### config.mk
export PLATFORM = asap7
export DESIGN_NAME = pwm_setpoint_loader
export DESIGN_NICKNAME = d
export VERILOG_FILES = /design/src/rtl/pwm_setpoint_loader_pkg.sv /design/src/rtl/pwm_setpoint_loader_period_counter.sv /design/src/rtl/pwm_setpoint_loader.sv
export SDC_FILE = /design/constraint.sdc
export NUM_CORES = 1
export LEC_CHECK = 0
export ABC_CLOCK_PERIOD_IN_PS = 275
export BUFFER_PORTS_ARGS = -buffer_cell BUFx3_ASAP7_75t_R
export CORE_MARGIN = 1.2
export CORE_UTILIZATION = 45
export CORNER = BC
export DETAILED_ROUTE_END_ITERATION = 8
export HOLD_SLACK_MARGIN = 3.0
export PLACE_DENSITY = 0.68
export SLEW_MARGIN = 20
export SYNTH_ARGS = -nofsm -noshare
export SYNTH_HDL_FRONTEND = slang
export SYNTH_HIERARCHICAL = 1
export SYNTH_MINIMUM_KEEP_SIZE = 0
export SYNTH_SLANG_ARGS = --single-unit
### constraint.sdc
# times in ps, capacitances in fF
create_clock -name clock -period 275 [get_ports clock]
set_clock_uncertainty 15 [all_clocks]
set_input_delay 82.5 -clock clock [delete_from_list [all_inputs] [get_ports clock]]
set_output_delay 82.5 -clock clock [all_outputs]
set_load 1 [all_outputs]
### src/rtl/pwm_setpoint_loader_pkg.sv
// Shared constants and FSM encoding for the PWM setpoint loader and its period counter.
package pwm_setpoint_loader_pkg;

  localparam int TICK_COUNT_PERIOD   = 100;
  localparam int DEADTIME_HS_TO_LS   = 12;
  localparam int DEADTIME_LS_TO_HS   = 12;
  localparam int CALCULATION_TIMEOUT = 16;
  localparam int MAX_ON = TICK_COUNT_PERIOD - DEADTIME_HS_TO_LS - DEADTIME_LS_TO_HS;

  typedef enum logic [2:0] {
    ST_IDLE,
    ST_COMPUTE,
    ST_ALIGN,
    ST_LOAD,
    ST_WAIT,
    ST_ERROR
  } state_e;

endpackage

### src/rtl/pwm_setpoint_loader_period_counter.sv
// Free-running PWM period counter: counts 0..PERIOD-1 while enabled, parks at 0 otherwise.
module pwm_setpoint_loader_period_counter #(
  parameter int PERIOD = 100,
  parameter int WIDTH  = 8
) (
  input  logic             clk_i,
  input  logic             rst_ni,
  input  logic             en_i,
  output logic [WIDTH-1:0] count_o
);

  logic [WIDTH-1:0] count_q, count_d;

  always_comb begin
    count_d = '0;
    if (en_i && (count_q != WIDTH'(PERIOD - 1))) begin
      count_d = count_q + WIDTH'(1);
    end
  end

  always_ff @(posedge clk_i) begin
    if (!rst_ni) begin
      count_q <= '0;
    end else begin
      count_q <= count_d;
    end
  end

  assign count_o = count_q;

endmodule

### src/rtl/pwm_setpoint_loader.sv
// Accepts duty setpoints, clamps them to the period budget and hands them to the
// half-bridge PWM stage with a period-aligned invalidate/load sequence plus watchdog.
module pwm_setpoint_loader
  import pwm_setpoint_loader_pkg::*;
#(
  parameter int tick_count_period   = TICK_COUNT_PERIOD,
  parameter int bitwidth            = $clog2(tick_count_period) + 1,
  parameter int deadtime_hs_to_ls   = DEADTIME_HS_TO_LS,
  parameter int deadtime_ls_to_hs   = DEADTIME_LS_TO_HS,
  parameter int calculation_timeout = CALCULATION_TIMEOUT
) (
  input  logic                clock,
  input  logic                reset,
  input  logic                enable,
  input  logic                setpoint_valid,
  output logic                setpoint_ready,
  input  logic [bitwidth-1:0] setpoint_highside,
  input  logic [bitwidth-1:0] setpoint_lowside,
  input  logic                setpoint_dcm,
  output logic [bitwidth-1:0] tick_counter,
  output logic [bitwidth-1:0] tick_count_highside,
  output logic [bitwidth-1:0] tick_count_lowside,
  output logic                invalidate_input_values,
  output logic                load_input_values,
  input  logic                calculation_complete,
  output logic                clamped,
  output logic                timeout_error
);

  localparam int max_on = tick_count_period - deadtime_hs_to_ls - deadtime_ls_to_hs;
  localparam int AW     = bitwidth + 1;
  localparam int WDW    = $clog2(calculation_timeout + 1);

  typedef logic [AW-1:0] wide_t;

  function automatic wide_t umin(input wide_t a, input wide_t b);
    return (a < b) ? a : b;
  endfunction

  // Unsigned subtraction floored at zero instead of wrapping.
  function automatic wide_t floor_sub(input wide_t a, input wide_t b);
    return (a >= b) ? (a - b) : '0;
  endfunction

  state_e              state_q, state_d;
  logic [bitwidth-1:0] hs_q, hs_d, ls_q, ls_d;
  logic                clamped_q, clamped_d;
  logic [WDW-1:0]      wd_q, wd_d;

  logic [bitwidth-1:0] raw_hs_q, raw_ls_q;
  logic                raw_dcm_q;
  logic [bitwidth-1:0] stg_hs_q, stg_ls_q;

  wide_t req_hs, req_ls, calc_hs, calc_ls, room;
  logic  calc_clamped;
  logic  ready_c, inval_c, load_c, accept;

  pwm_setpoint_loader_period_counter #(
    .PERIOD (tick_count_period),
    .WIDTH  (bitwidth)
  ) u_period_counter (
    .clk_i   (clock),
    .rst_ni  (reset),
    .en_i    (enable),
    .count_o (tick_counter)
  );

  assign accept = (state_q == ST_IDLE) && enable && setpoint_valid;

  always_comb begin
    req_hs       = wide_t'(raw_hs_q);
    req_ls       = wide_t'(raw_ls_q);
    calc_hs      = umin(req_hs, wide_t'(tick_count_period));
    room         = floor_sub(wide_t'(max_on), calc_hs);
    calc_ls      = raw_dcm_q ? umin(req_ls, room) : room;
    // CCM derives lowside itself, so only a highside cut counts as clamping there.
    calc_clamped = (calc_hs != req_hs) || (raw_dcm_q && (calc_ls != req_ls));
  end

  always_comb begin
    state_d   = state_q;
    hs_d      = hs_q;
    ls_d      = ls_q;
    clamped_d = clamped_q;
    wd_d      = wd_q;
    ready_c   = 1'b0;
    inval_c   = 1'b0;
    load_c    = 1'b0;
    unique case (state_q)
      ST_IDLE: begin
        ready_c = enable;
        if (accept) state_d = ST_COMPUTE;
      end
      ST_COMPUTE: begin
        clamped_d = calc_clamped;
        state_d   = ST_ALIGN;
      end
      ST_ALIGN: begin
        // Tick 1 keeps the hand-off clear of the PWM stage's update window at 0 and period-1.
        if (tick_counter == bitwidth'(1)) begin
          inval_c = 1'b1;
          hs_d    = stg_hs_q;
          ls_d    = stg_ls_q;
          state_d = ST_LOAD;
        end
      end
      ST_LOAD: begin
        load_c  = 1'b1;
        wd_d    = '0;
        state_d = ST_WAIT;
      end
      ST_WAIT: begin
        if (calculation_complete) begin
          state_d = ST_IDLE;
        end else if (wd_q == WDW'(calculation_timeout - 1)) begin
          hs_d    = '0;
          ls_d    = '0;
          state_d = ST_ERROR;
        end else begin
          wd_d = wd_q + WDW'(1);
        end
      end
      ST_ERROR: begin
        state_d = ST_ERROR;
      end
      default: state_d = ST_IDLE;
    endcase
  end

  always_ff @(posedge clock) begin
    if (!reset) begin
      state_q   <= ST_IDLE;
      hs_q      <= '0;
      ls_q      <= '0;
      clamped_q <= 1'b0;
      wd_q      <= '0;
    end else begin
      state_q   <= state_d;
      hs_q      <= hs_d;
      ls_q      <= ls_d;
      clamped_q <= clamped_d;
      wd_q      <= wd_d;
    end
  end

  // Capture / staging registers: data only, qualified by the FSM
  always_ff @(posedge clock) begin
    if (accept) begin
      raw_hs_q  <= setpoint_highside;
      raw_ls_q  <= setpoint_lowside;
      raw_dcm_q <= setpoint_dcm;
    end
    if (state_q == ST_COMPUTE) begin
      stg_hs_q <= bitwidth'(calc_hs);
      stg_ls_q <= bitwidth'(calc_ls);
    end
  end

  // Reset gates the decoded strobes so a reset cycle never emits a partial pulse.
  assign setpoint_ready          = ready_c & reset;
  assign invalidate_input_values = inval_c & reset;
  assign load_input_values       = load_c & reset;
  assign tick_count_highside     = hs_q;
  assign tick_count_lowside      = ls_q;
  assign clamped                 = clamped_q;
  assign timeout_error           = (state_q == ST_ERROR);

endmodule

Word-level counts from Yosys, hierarchy flattened. Cells that the tools add are included. Widths: inputs -> output; s select.

Flip-flop bits (word level): 66. Output and inout port bits: 29. Input bits: 22. Word-level logic and storage cells: 70.

Equal/unequal tests: 16. Add/subtract/negate cells: 3. Reductions and logical operators: 12. Muxes and demuxes: 22. Bitwise logic cells: 3. $lt $le $gt $ge: 3.

Operators by type and width (count): $mux 8 (5); $pmux 8 s2 (2); $mux 9 (3); $pmux 3 s6 (1); $mux 3 (4); $mux 5 (2); $ne 2x2->1 const B (5); $pmux 5 s2 (1); $lt 8x9->1 (1); $ne 9x8->1 (1); $sub 7x8->9 const A (1); $add 8x1->8 const B (1); $eq 8x1->1 const B (1); $ge 7x8->1 const A (1); $lt 8x7->1 const B (1); $ne 8x7->1 const B (1); $ne 8x8->1 (1); $eq 3x2->1 const B (2); $eq 3x3->1 const B (2); $reduce_and 3->1 (2); $add 5x1->5 const B (1); $eq 5x4->1 const B (1); $logic_and 1x1->1 (4); $mux 1 (4); other kinds (8) (11).

Depth between registers and ports, before layout. Gate-level depths: netlist (run 1).

Word-level depth: 10. Gate-level depth with buffers: 11.

Cells and area by module. Netlist (run 1), hierarchy kept.

Modules (own cells, without submodules): pwm_setpoint_loader (instances 1, area each 42.326 µm², seq. area each 15.746 µm², cells an instance 321); pwm_setpoint_loader_period_counter (instances 1, area each 5.424 µm², seq. area each 2.333 µm², cells an instance 42).

Worst setup path after synthesis (run 1). Ideal clock, no wire load.

Kind: reg2reg. From: register u_period_counter.count_q[5], in the netlist u_period_counter/count_o[5]. To: register hs_q[1], in the netlist tick_count_highside[1]. Arrival time: 255.3 ps. Path slack: -1.7 ps. Cell stages (with the launch flop): 12. Data required time: 253.7 ps. Cell sequence: DFFHQNx1 -> INVx1 -> OR4x1 -> OR5x1 -> OR4x1 -> BUFx3 -> OAI21x1 -> OA21x2 -> BUFx3 -> BUFx3 -> OAI22x1 -> AND2x2.

Cells in the longest elaborated chain, start to end: 3.

RTL lines: from (decl) (line pwm_setpoint_loader_period_counter.sv:12) `logic [WIDTH-1:0] count_q, count_d;`; from (signal assigned) (line pwm_setpoint_loader_period_counter.sv:25) `count_q <= count_d;`; $eq 8x1->1 (line pwm_setpoint_loader.sv:100) `if (tick_counter == bitwidth'(1)) begin`; $ne 2x2->1 (no line); $reduce_and 4->1 (no line); to (signal assigned) (line pwm_setpoint_loader.sv:139) `hs_q <= hs_d;`; to (decl) (line pwm_setpoint_loader.sv:46) `logic [bitwidth-1:0] hs_q, hs_d, ls_q, ls_d;`.

No other way between the ends. A chain may end at the register's enable or synchronous reset.

Worst setup path in the final report (run 1).
From: register u_period_counter.count_q[5], in the netlist u_period_counter/count_o[5]. To: output port invalidate_input_values.

Cells in the longest elaborated chain, start to end: 4.

RTL lines: $eq 8x1->1 (line pwm_setpoint_loader.sv:100); $mux 1 (line pwm_setpoint_loader.sv:100); $mux 1 (line pwm_setpoint_loader.sv:89) `unique case (state_q)`; $and 1x1->1 (line pwm_setpoint_loader.sv:161) `assign invalidate_input_values = inval_c & reset;`; to (decl) (line pwm_setpoint_loader.sv:23) `output logic invalidate_input_values,`.

No other way between the ends.

==> impl_metrics.json, run 1 <==
{
  "path_max_fanout": 2,
  "place.gp.congestion": 0.538,
  "drt_iter0_markers": 68,
  "leakage_nw": 37.8,
  "first_pass_iters": 3,
  "final_cell_area_um2": 57.7,
  "drv_slew": 0,
  "rows": 37,
  "place_area_um2": 54.6,
  "h-tree-depth": 3,
  "synth_warnings": 33,
  "syn_inst": 363,
  "routedWlPerCell_um": 1.62,
  "grt_first_pass_wirelength_mm": 1.38,
  "insertion_delay_ps": 47,
  "fin_util_pct": 56.6,
  "tightest_slew_ps": 68.8,
  "fillers": 530,
  "grt_setup_unrepaired": "yes",
  "grt_start_max_net_pins": 36,
  "hold_viol": 0,
  "area_delta_synth_final_pct": 20.9,
  "vias": 3243,
  "cts-root-buf": "BUFx2",
  "clkPwrFrac_pct": 21.9,
  "fin_nets": 460,
  "status": "finished with violations",
  "combPwrFrac_pct": 38.4,
  "route.m3.wl_um": 388,
  "synth-seq-area-share_pct": 37.9,
  "synth_seq_cells": 62,
  "violations": "negative setup slack",
  "portBuffers": 48,
  "intPower_mw": 0.959,
  "powerDensity_nw_per_um2": 24700,
  "wl_m4_um": 54,
  "overflow": 0,
  "track_usage_pct": 6.43,
  "num_antenna_cells": 0,
  "viasPerCell": 6.27,
  "drcViolationCount": 0,
  "core_area_um2": 102,
  "swShare_pct": 32.6,
  "die_area_um2": 161,
  "arrival_ps": 209,
  "die_h_um": 12.7,
  "fin_crit_ps": 306,
  "die_w_um": 12.7,
  "synthesis.area_um2": 47.7,
  "clock_sinks": 62,
  "ant_nets": 0,
  "synthArstFlopShare_pct": 0,
  "endpoint_kind": "primary output",
  "avgSynthCellArea_um2": 0.132,
  "hpwl_um": 650,
  "pin_count": 51,
  "synth_cell_types": 38,
  "clk_path_buf_depth": 2,
  "maxCapViolCount": 0,
  "fmax_mhz": 3260,
  "switchingPower_mw": 0.465,
  "vdd_drop_max_mv": 6.13,
  "finalHoldWorstSlack_ps": 22.3,
  "first_global_vias": 3029,
  "synthFlopType": "DFFHQNx1",
  "drive_gt1_share_pct": 40.6,
  "fin_crit_sh_pct": 111,
  "final-setup-viol-count": 1,
  "critPathKind": "reg2out",
  "wl_um": 840,
  "hold_class": "reg2reg",
  "cts_buffers": 9,
  "critPathLaunchType": "register",
  "start_util_pct": 46.8,
  "max-slew-margin-rel_pct": 78.5,
  "p_seq_share_pct": 39.7,
  "fin_ws_ps": -31.4,
  "crit_required_ps": 178,
  "path_clk_slew_ps": 24,
  "cts_tree": "done",
  "wl_m2_um": 374
}
[cells in the mapped netlist (3+ instances only)]
cell type  number  area share [%]
DFFHQNx1       62              38
INVx1          40             3.7
NOR2x1         30             5.5
AND2x2         27             4.9
AO21x1         26             4.8
AND3x1         17             3.1
OAI22x1        14             4.3
BUFx2          13             2.0
NAND2x1        12             2.2
AOI21x1        11             2.7
AND4x1         10             2.1
OR3x1           9             1.6
BUFx6f          8             2.4
OA211x2         8             2.0
OA21x2          8             1.7
OAI21x1         8             2.0
BUFx3           7             1.3
OR2x2           7             1.3
AOI221x1        5             2.1
OR4x1           5             1.1
XNOR2x2         5             1.7
OR5x1           4            0.98
AND5x1          3            0.73
AO221x1         3            0.92
AOI211x1        3             1.1
XOR2x2          3             1.0
[power by group through the flow]
| stage | logic [mW] | clock network, mW | registers (mW) |
|---|---|---|---|
| 2_1_floorplan | 0.461 | 0 | 0.559 |
| 4_1_cts | 0.532 | 0.315 | 0.567 |
| 6_report | 0.546 | 0.312 | 0.566 |
| 5_1_grt | 0.569 | 0.326 | 0.573 |
| 3_5_place_dp | 0.526 | 0 | 0.583 |
| 3_3_place_gp | 0.523 | 0 | 0.582 |
[cell type report]
class	count	area (µm²)	area share, %
clock buffers	14	1.91	3.31
multi-input cells	232	25.2	43.6
well taps	74	2.16	3.74
inverters	40	1.76	3.06
tie cells	2	0.0875	0.152
flip-flops and latches	62	18.1	31.4
clock inverters	2	0.175	0.303
repair buffers	91	8.37	14.5
[worst max-delay path: stages, from the launching register on]
cell and delay [ps]:
DFFHQNx1 42, INVx1 10, OR4x1 27, OR5x1 36, INVx1 11, AND4x1 23, BUFx3 13
[path summary, 6_finish.rpt]
kind | start | end | slack, ps | cells after the start
max | u_period_counter/count_o[5] | invalidate_input_values | -31 | 6
min reg2reg | stg_hs_q[3] | stg_hs_q[3] | 22 | 1
max reg2reg | raw_hs_q[3] | stg_ls_q[5] | 10 | 9
min | stg_hs_q[3] | stg_hs_q[3] | 22 | 1
[kinds of logic after synthesis]
family	count (synthesis)	share of synthesized area [%]
buf+inv	68	9.37
compound gates	93	24.3
other cells	1	0.0916
xor+xnor	10	3.42
simple gates	129	24.9
flops	62	37.9
[metal layers]
metal / part of all wire, % / up-vias / track usage [%]
M1: - / 1391 / -
M2: 45 / 1713 / 14.8
M3: 46 / 107 / 11.8
M4: 6.4 / 32 / 2.89
M5: 2.7 / 0 / 2.10
M6: 0 / 0 / 0
M7: 0 / - / 0
[flip-flops by register name, indices dropped and copies added, names as in the netlist]
| signal | cells |
|---|---|
| tick_count_highside | 7 |
| state_q | 3 |
| raw_dcm_q | 1 |
| raw_ls_q | 8 |
| stg_hs_q | 7 |
| u_period_counter/count_o | 8 |
| clamped | 1 |
| stg_ls_q | 7 |
| wd_q | 5 |
| raw_hs_q | 8 |
| tick_count_lowside | 7 |
[cell usage in the layout, fill, tap and decap left out, types with 5 or more instances in the layout]
| cell | synthesis | final |
|---|---|---|
| XNOR2x2 | 5 | 5 |
| OR2x2 | 7 | 7 |
| AND2x2 | 27 | 27 |
| OR3x1 | 9 | 9 |
| NAND2x1 | 12 | 12 |
| OAI22x1 | 14 | 14 |
| BUFx3 | 7 | 84 |
| AOI221x1 | 5 | 5 |
| OR4x1 | 5 | 5 |
| AO21x1 | 26 | 26 |
| AND3x1 | 17 | 17 |
| AOI21x1 | 11 | 11 |
| INVx1 | 40 | 39 |
| OAI21x1 | 8 | 8 |
| AND4x1 | 10 | 10 |
| DFFHQNx1 | 62 | 60 |
| BUFx2 | 13 | 9 |
| OA211x2 | 8 | 8 |
| BUFx6f | 8 | 7 |
| NOR2x1 | 30 | 30 |
| OA21x2 | 8 | 8 |
[repair_timing]
action / 4_1_cts / 5_1_grt
setup buffers: 7 / 4
resized for setup: 2 / 2
hold buffers: 0 / 0
pin swaps: 3 / 1
setup endpoints to repair: 4 / 5
[per-stage QoR]
| stage | setup WS, ps | setup TNS, ps | total power, mW | std cells |
|---|---|---|---|---|
| 5_1_grt | -39.8 | -39.8 | 1.47 | 517 |
| 3_5_place_dp | -1.28 | -2.48 | 1.11 | 490 |
| 2_1_floorplan | 0.939 | 0 | 1.02 | 364 |
| 3_3_place_gp | 1.86 | 0 | 1.10 | 490 |
| 6_report | -31.4 | -31.4 | 1.42 | 517 |
| 4_1_cts | -31.6 | -31.6 | 1.41 | 513 |
Note: power is estimated with default switching activity, not from simulation.
==> run 2, diff against run 1 <==
--- a/config.mk
+++ b/config.mk
@@ -5,14 +5,14 @@
 export SDC_FILE = /design/constraint.sdc
 export NUM_CORES = 1
 export LEC_CHECK = 0
-export ABC_CLOCK_PERIOD_IN_PS = 275
+export ABC_CLOCK_PERIOD_IN_PS = 360
 export BUFFER_PORTS_ARGS = -buffer_cell BUFx3_ASAP7_75t_R
 export CORE_MARGIN = 1.2
 export CORE_UTILIZATION = 45
 export CORNER = BC
 export DETAILED_ROUTE_END_ITERATION = 8
 export HOLD_SLACK_MARGIN = 3.0
-export PLACE_DENSITY = 0.68
+export PLACE_DENSITY = 0.66
 export SLEW_MARGIN = 20
 export SYNTH_ARGS = -nofsm -noshare
 export SYNTH_HDL_FRONTEND = slang
==> constraint.sdc (replaced) <==
# times in ps, capacitances in fF
create_clock -name clock -period 360 [get_ports clock]
set_clock_uncertainty 15 [all_clocks]
set_input_delay 108 -clock clock [delete_from_list [all_inputs] [get_ports clock]]
set_output_delay 108 -clock clock [all_outputs]
set_load 1 [all_outputs]
==> impl_metrics.json, run 2 (synthesis gave the netlist of run 1 again) <==
{
  "critPathKind": "reg2out",
  "drcViolationCount": 0,
  "fmax_mhz": 2880,
  "setup_tns_ps": 0,
  "swShare_pct": 34.6,
  "cts_hold_buf": 0,
  "num_antenna_cells": 0,
  "overflow": 0,
  "wl_um": 780,
  "die_w_um": 12.7,
  "rows": 37,
  "grt_setup_unrepaired": "no",
  "cts_tree": "done",
  "die_area_um2": 161,
  "cts_buffers": 9,
  "max-slew-margin-rel_pct": 71.5,
  "fin_nets": 421,
  "critPathLaunchType": "register",
  "power_mw": 0.958,
  "hpwl_um": 602,
  "portBuffers": 48,
  "tightest_slew_ps": 91.3,
  "crit_required_ps": 237,
  "grt_first_pass_wirelength_mm": 1.31,
  "status": "finished, final reports clean",
  "die_h_um": 12.7,
  "pin_count": 51,
  "grt_start_max_net_pins": 36,
  "arrival_ps": 225,
  "final_cell_mix": "DFFHQNx1, BUFx3, INVx1",
  "cts_resized": 0,
  "core_area_um2": 102,
  "powerDensity_nw_per_um2": 18000,
  "insertion_delay_ps": 45,
  "clk_path_buf_depth": 2,
  "final-setup-viol-count": 0,
  "cts-root-buf": "BUFx2",
  "endpoint_kind": "primary output",
  "preCtsSetupSlack_ps": 54.8,
  "first_pass_iters": 2,
  "drt_iter0_markers": 67,
  "drv_slew": 0,
  "maxCapViolCount": 0,
  "switchingPower_mw": 0.332,
  "combPwrFrac_pct": 34.1,
  "path_max_fanout": 4,
  "p_seq_share_pct": 47.0,
  "hold_viol": 0,
  "vias": 3066,
  "start_util_pct": 46.8,
  "vdd_drop_max_mv": 3.88,
  "leakage_nw": 32.6,
  "fin_crit_ps": 348,
  "finalHoldWorstSlack_ps": 22.9,
  "holdPathStages": 1,
  "first_global_vias": 2867,
  "worstRegToRegCells": 7,
  "h-tree-depth": 3,
  "ant_nets": 0,
  "viasPerCell": 6.41,
  "intPower_mw": 0.627,
  "drive_gt1_share_pct": 33.9,
  "track_usage_pct": 6.08,
  "clock_sinks": 62,
  "hold_class": "reg2reg",
  "clkPwrFrac_pct": 18.9,
  "place.gp.congestion": 0.537,
  "area_delta_synth_final_pct": 11.6,
  "fin_crit_sh_pct": 96.5,
  "cts_setup_buffers": 0,
  "layout_commonest_cell": "DFFHQNx1",
  "routedWlPerCell_um": 1.63,
  "path_clk_slew_ps": 23,
  "fillers": 576,
  "fin_ws_ps": 12.5
}
==> run 2: changes by cell type in the layout (fill, tap and decap cells not counted), moves of 2 or more <==
cell / delta
DFFHQNx2: -2
BUFx3: -32
BUFx6f: -7
DFFHQNx1: +2
BUFx2: +2
==> run 2: power by group through the flow <==
stage / registers (mW) / clock network [mW] / logic [mW]
3_3_place_gp: 0.461 / 0 / 0.324
3_5_place_dp: 0.461 / 0 / 0.326
4_1_cts: 0.450 / 0.184 / 0.326
2_1_floorplan: 0.427 / 0 / 0.352
5_1_grt: 0.456 / 0.191 / 0.342
6_report: 0.450 / 0.181 / 0.327
==> run 2: worst paths after layout <==
| path | slack [ps] | from | to |
|---|---|---|---|
| worst min register to register | 23 | wd_q[4] | wd_q[4] |
| worst max register to register | 64 | raw_hs_q[7] | stg_ls_q[0] |
| worst min-delay path | 23 | wd_q[4] | wd_q[4] |
| worst max-delay path | 12 | u_period_counter/count_o[5] | invalidate_input_values |
==> run 2: stage by stage <==
stage	util (%)	cell area [µm²]	std cells
final	52.3	53.3	478
after floorplan	-	47.8	364
after global routing	52.3	53.3	478
after detailed placement	50.8	51.8	462
after CTS	52.3	53.3	478
after global placement	50.8	51.8	462
==> run 2: final cells by class <==
class                   instances  area, µm²  area share (%)
repair buffers                 52       4.55            8.53
well taps                      74       2.16            4.05
tie cells                       2     0.0875           0.164
clock buffers                  14       1.39            2.60
inverters                      40       1.75            3.28
clock inverters                 2      0.146           0.274
flip-flops and latches         62       18.1            33.9
multi-input cells             232       25.2            47.2
==> run 2: worst max-delay path, cell delays in order (launching register included) <==
cell and delay (ps):
DFFHQNx1 49, INVx1 18, OR4x1 28, OR5x1 36, INVx1 12, AND4x1 23
BUFx3 13
==> run 2: metal layers <==
layer | share of wire, % | track usage, % | up-vias | wire length [µm]
M1 | - | - | 1313 | -
M2 | 47 | 14.7 | 1597 | 370
M3 | 42 | 10.3 | 116 | 330
M4 | 4.7 | 1.80 | 40 | 37
M5 | 5.3 | 3.35 | 0 | 41
M6 | 0 | 0 | 0 | 0
M7 | 0 | 0 | - | 0
==> run 3, diff against run 2 <==
--- a/config.mk
+++ b/config.mk
@@ -5,14 +5,18 @@
 export SDC_FILE = /design/constraint.sdc
 export NUM_CORES = 1
 export LEC_CHECK = 0
+export ABC_AREA = 1
 export ABC_CLOCK_PERIOD_IN_PS = 360
 export BUFFER_PORTS_ARGS = -buffer_cell BUFx3_ASAP7_75t_R
+export CELL_PAD_IN_SITES_DETAIL_PLACEMENT = 0
+export CELL_PAD_IN_SITES_GLOBAL_PLACEMENT = 1
+export CORE_ASPECT_RATIO = 0.9
 export CORE_MARGIN = 1.2
 export CORE_UTILIZATION = 45
 export CORNER = BC
 export DETAILED_ROUTE_END_ITERATION = 8
 export HOLD_SLACK_MARGIN = 3.0
-export PLACE_DENSITY = 0.66
+export PLACE_DENSITY = 0.8
 export SLEW_MARGIN = 20
 export SYNTH_ARGS = -nofsm -noshare
 export SYNTH_HDL_FRONTEND = slang
==> impl_metrics.json, run 3 <==
{
  "status": "finished, final reports clean",
  "h-tree-depth": 3,
  "fmax_mhz": 3090,
  "start_util_pct": 46.9,
  "synth_cell_types": 26,
  "arrival_ps": 201,
  "fillers": 611,
  "clock_sinks": 62,
  "setup_tns_ps": 0,
  "routedWlPerCell_um": 1.47,
  "overflow": 0,
  "hpwl_um": 662,
  "place_area_um2": 55.9,
  "core_area_um2": 108,
  "place.gp.congestion": 0.560,
  "grt_start_max_net_pins": 27,
  "synth-simple-area-share_pct": 32.4,
  "die_h_um": 12.4,
  "path_max_fanout": 5,
  "wl_um": 822,
  "first_pass_iters": 3,
  "maxCapViolCount": 0,
  "holdCritStartpoint": "stg_hs_q[0]",
  "die_w_um": 13.6,
  "max-slew-margin-rel_pct": 73.6,
  "cts_resized": 0,
  "synth_compound_area_share_pct": 20.0,
  "synthesis.area_um2": 50.5,
  "track_usage_pct": 6.53,
  "synthFlopType": "DFFHQNx1",
  "path_clk_slew_ps": 16,
  "ant_nets": 0,
  "first_global_vias": 3177,
  "powerDensity_nw_per_um2": 24000,
  "drcViolationCount": 0,
  "synth_area_leaders": "DFFHQNx1, AO21x1, NOR2x1",
  "critPathKind": "reg2out",
  "insertion_delay_ps": 46,
  "wl_m4_um": 59,
  "grt_setup_unrepaired": "no",
  "grt_first_pass_wirelength_mm": 1.41,
  "cts_buffers": 9,
  "top_layer": "M5",
  "pin_count": 51,
  "vias": 3303,
  "synth_most_common_cell": "INVx1",
  "num_antenna_cells": 0,
  "area_delta_synth_final_pct": 14.2,
  "netlist_top_cells_count": "INVx1, DFFHQNx1, AO21x1, NOR2x1, AND2x2",
  "reg2reg_setup_slack_ps": 76,
  "rows": 36,
  "clk_path_buf_depth": 2,
  "cts_tree": "done",
  "endpoint_kind": "primary output",
  "r2r_start": "raw_hs_q[5]",
  "final-setup-viol-count": 0,
  "worstRegToRegCells": 12,
  "avgSynthCellArea_um2": 0.116,
  "fin_crit_sh_pct": 90.0,
  "vdd_drop_max_mv": 5.87,
  "cts_setup_buffers": 0,
  "portBuffers": 48,
  "synth-xor-area-share_pct": 2.86,
  "crit_required_ps": 237,
  "cts-root-buf": "BUFx4",
  "yosys.area.top_type": "DFFHQNx1",
  "wl_m2_um": 378,
  "final_cell_mix": "INVx1, DFFHQNx1, BUFx3",
  "yosys.area.top_type_share_pct": 35.8,
  "synth_comb_area_leader": "simple AND/OR/NAND/NOR gates",
  "rr_endpoint": "stg_ls_q[4]",
  "die_area_um2": 169,
  "route.m3.wl_um": 341,
  "synthArstFlopShare_pct": 0,
  "leakage_nw": 37.5,
  "hold_class": "reg2reg",
  "cts_hold_buf": 0,
  "synth-seq-area-share_pct": 35.8,
  "hold_viol": 0,
  "final_cell_area_um2": 57.7,
  "synth_fa_ha_area_share_pct": 0,
  "holdPathStages": 2,
  "drive_gt1_share_pct": 27.8,
  "tightest_slew_ps": 84.4,
  "fin_nets": 504,
  "drt_iter0_markers": 85,
  "fin_crit_ps": 324,
  "viasPerCell": 5.92,
  "whs_endpoint": "stg_hs_q[0]",
  "critPathLaunchType": "register",
  "syn_inst": 434,
  "layout_commonest_cell": "INVx1",
  "synth_warnings": 33,
  "drv_slew": 0,
  "synth_seq_cells": 62
}
run 3: cell count changes after synthesis, sizes merged, moves of 9 or more:
cell / before / now
INV: 40 / 77
OAI21: 8 / 33
NAND2: 13 / 35
NOR2: 30 / 51
AO21: 27 / 46
AND2: 28 / 46
BUF: 28 / 14
OAI22: 14 / 0
AND3: 18 / 28
AND4: 11 / 1
OR3: 9 / 0
run 3: where the power goes:
group	switching [mW]	internal [mW]	leakage, nW
logic	0.444	0.277	26.1
registers	0.0633	0.391	9.98
clock network	0.0944	0.113	1.41
total	0.602	0.781	37.5
run 3: worst max-delay path by stage:
stage / start / to / slack (ps) / cells past startpoint
final: u_period_counter/count_o[2] / invalidate_input_values / 36 / 6
after floorplan: enable / setpoint_ready / 58 / 3
after global routing: u_period_counter/count_o[2] / invalidate_input_values / 29 / 6
after global placement: enable / setpoint_ready / 64 / 4
after CTS: u_period_counter/count_o[2] / invalidate_input_values / 36 / 6
after detailed placement: enable / setpoint_ready / 64 / 4
run 3: cell type report:
type	count	area [µm²]	share of cell area, %
multi-input combinational	280	27.9	48.4
clock buffer	13	1.62	2.81
tie	2	0.0875	0.152
inverter	77	3.37	5.84
timing repair buffer	50	4.37	7.59
clock inverter	2	0.146	0.253
sequential	62	18.1	31.4
tap	72	2.10	3.64
run 3: cell families after synthesis:
| logic type | after synthesis |
|---|---|
| flip-flops | 62 |
| other | 1 |
| AO/OA/AOI/OAI | 99 |
| XOR/XNOR | 9 |
| buffers and inverters | 91 |
| AND/OR/NAND/NOR | 172 |
run 3: per-stage QoR:
step                utilization (%)  total power [mW]  setup slack, ps  hold slack (ps)  std cells
floorplan                         -              1.12             57.5             27.8        435
global placement               52.0              1.18             63.7             29.2        543
detailed placement             52.0              1.19             64.3             29.1        543
CTS                            53.6              1.39             35.7             29.8        558
global route                   53.6              1.44             29.2             31.1        558
finish                         53.6              1.38             36.0             29.7        558
run 3: critical path: stages (launching register included):
cell,delay (ps)
DFFHQNx1,55
INVx1,20
NOR2x1,10
AND3x1,19
AND2x2,19
AND3x1,18
BUFx3,13
run 3: layer usage:
| metal | up-vias | track usage, % |
|---|---|---|
| M7 | - | 0 |
| M6 | 0 | 0 |
| M5 | 0 | 3.28 |
| M4 | 39 | 2.50 |
| M3 | 132 | 11.1 |
| M2 | 1680 | 15.4 |
| M1 | 1452 | - |
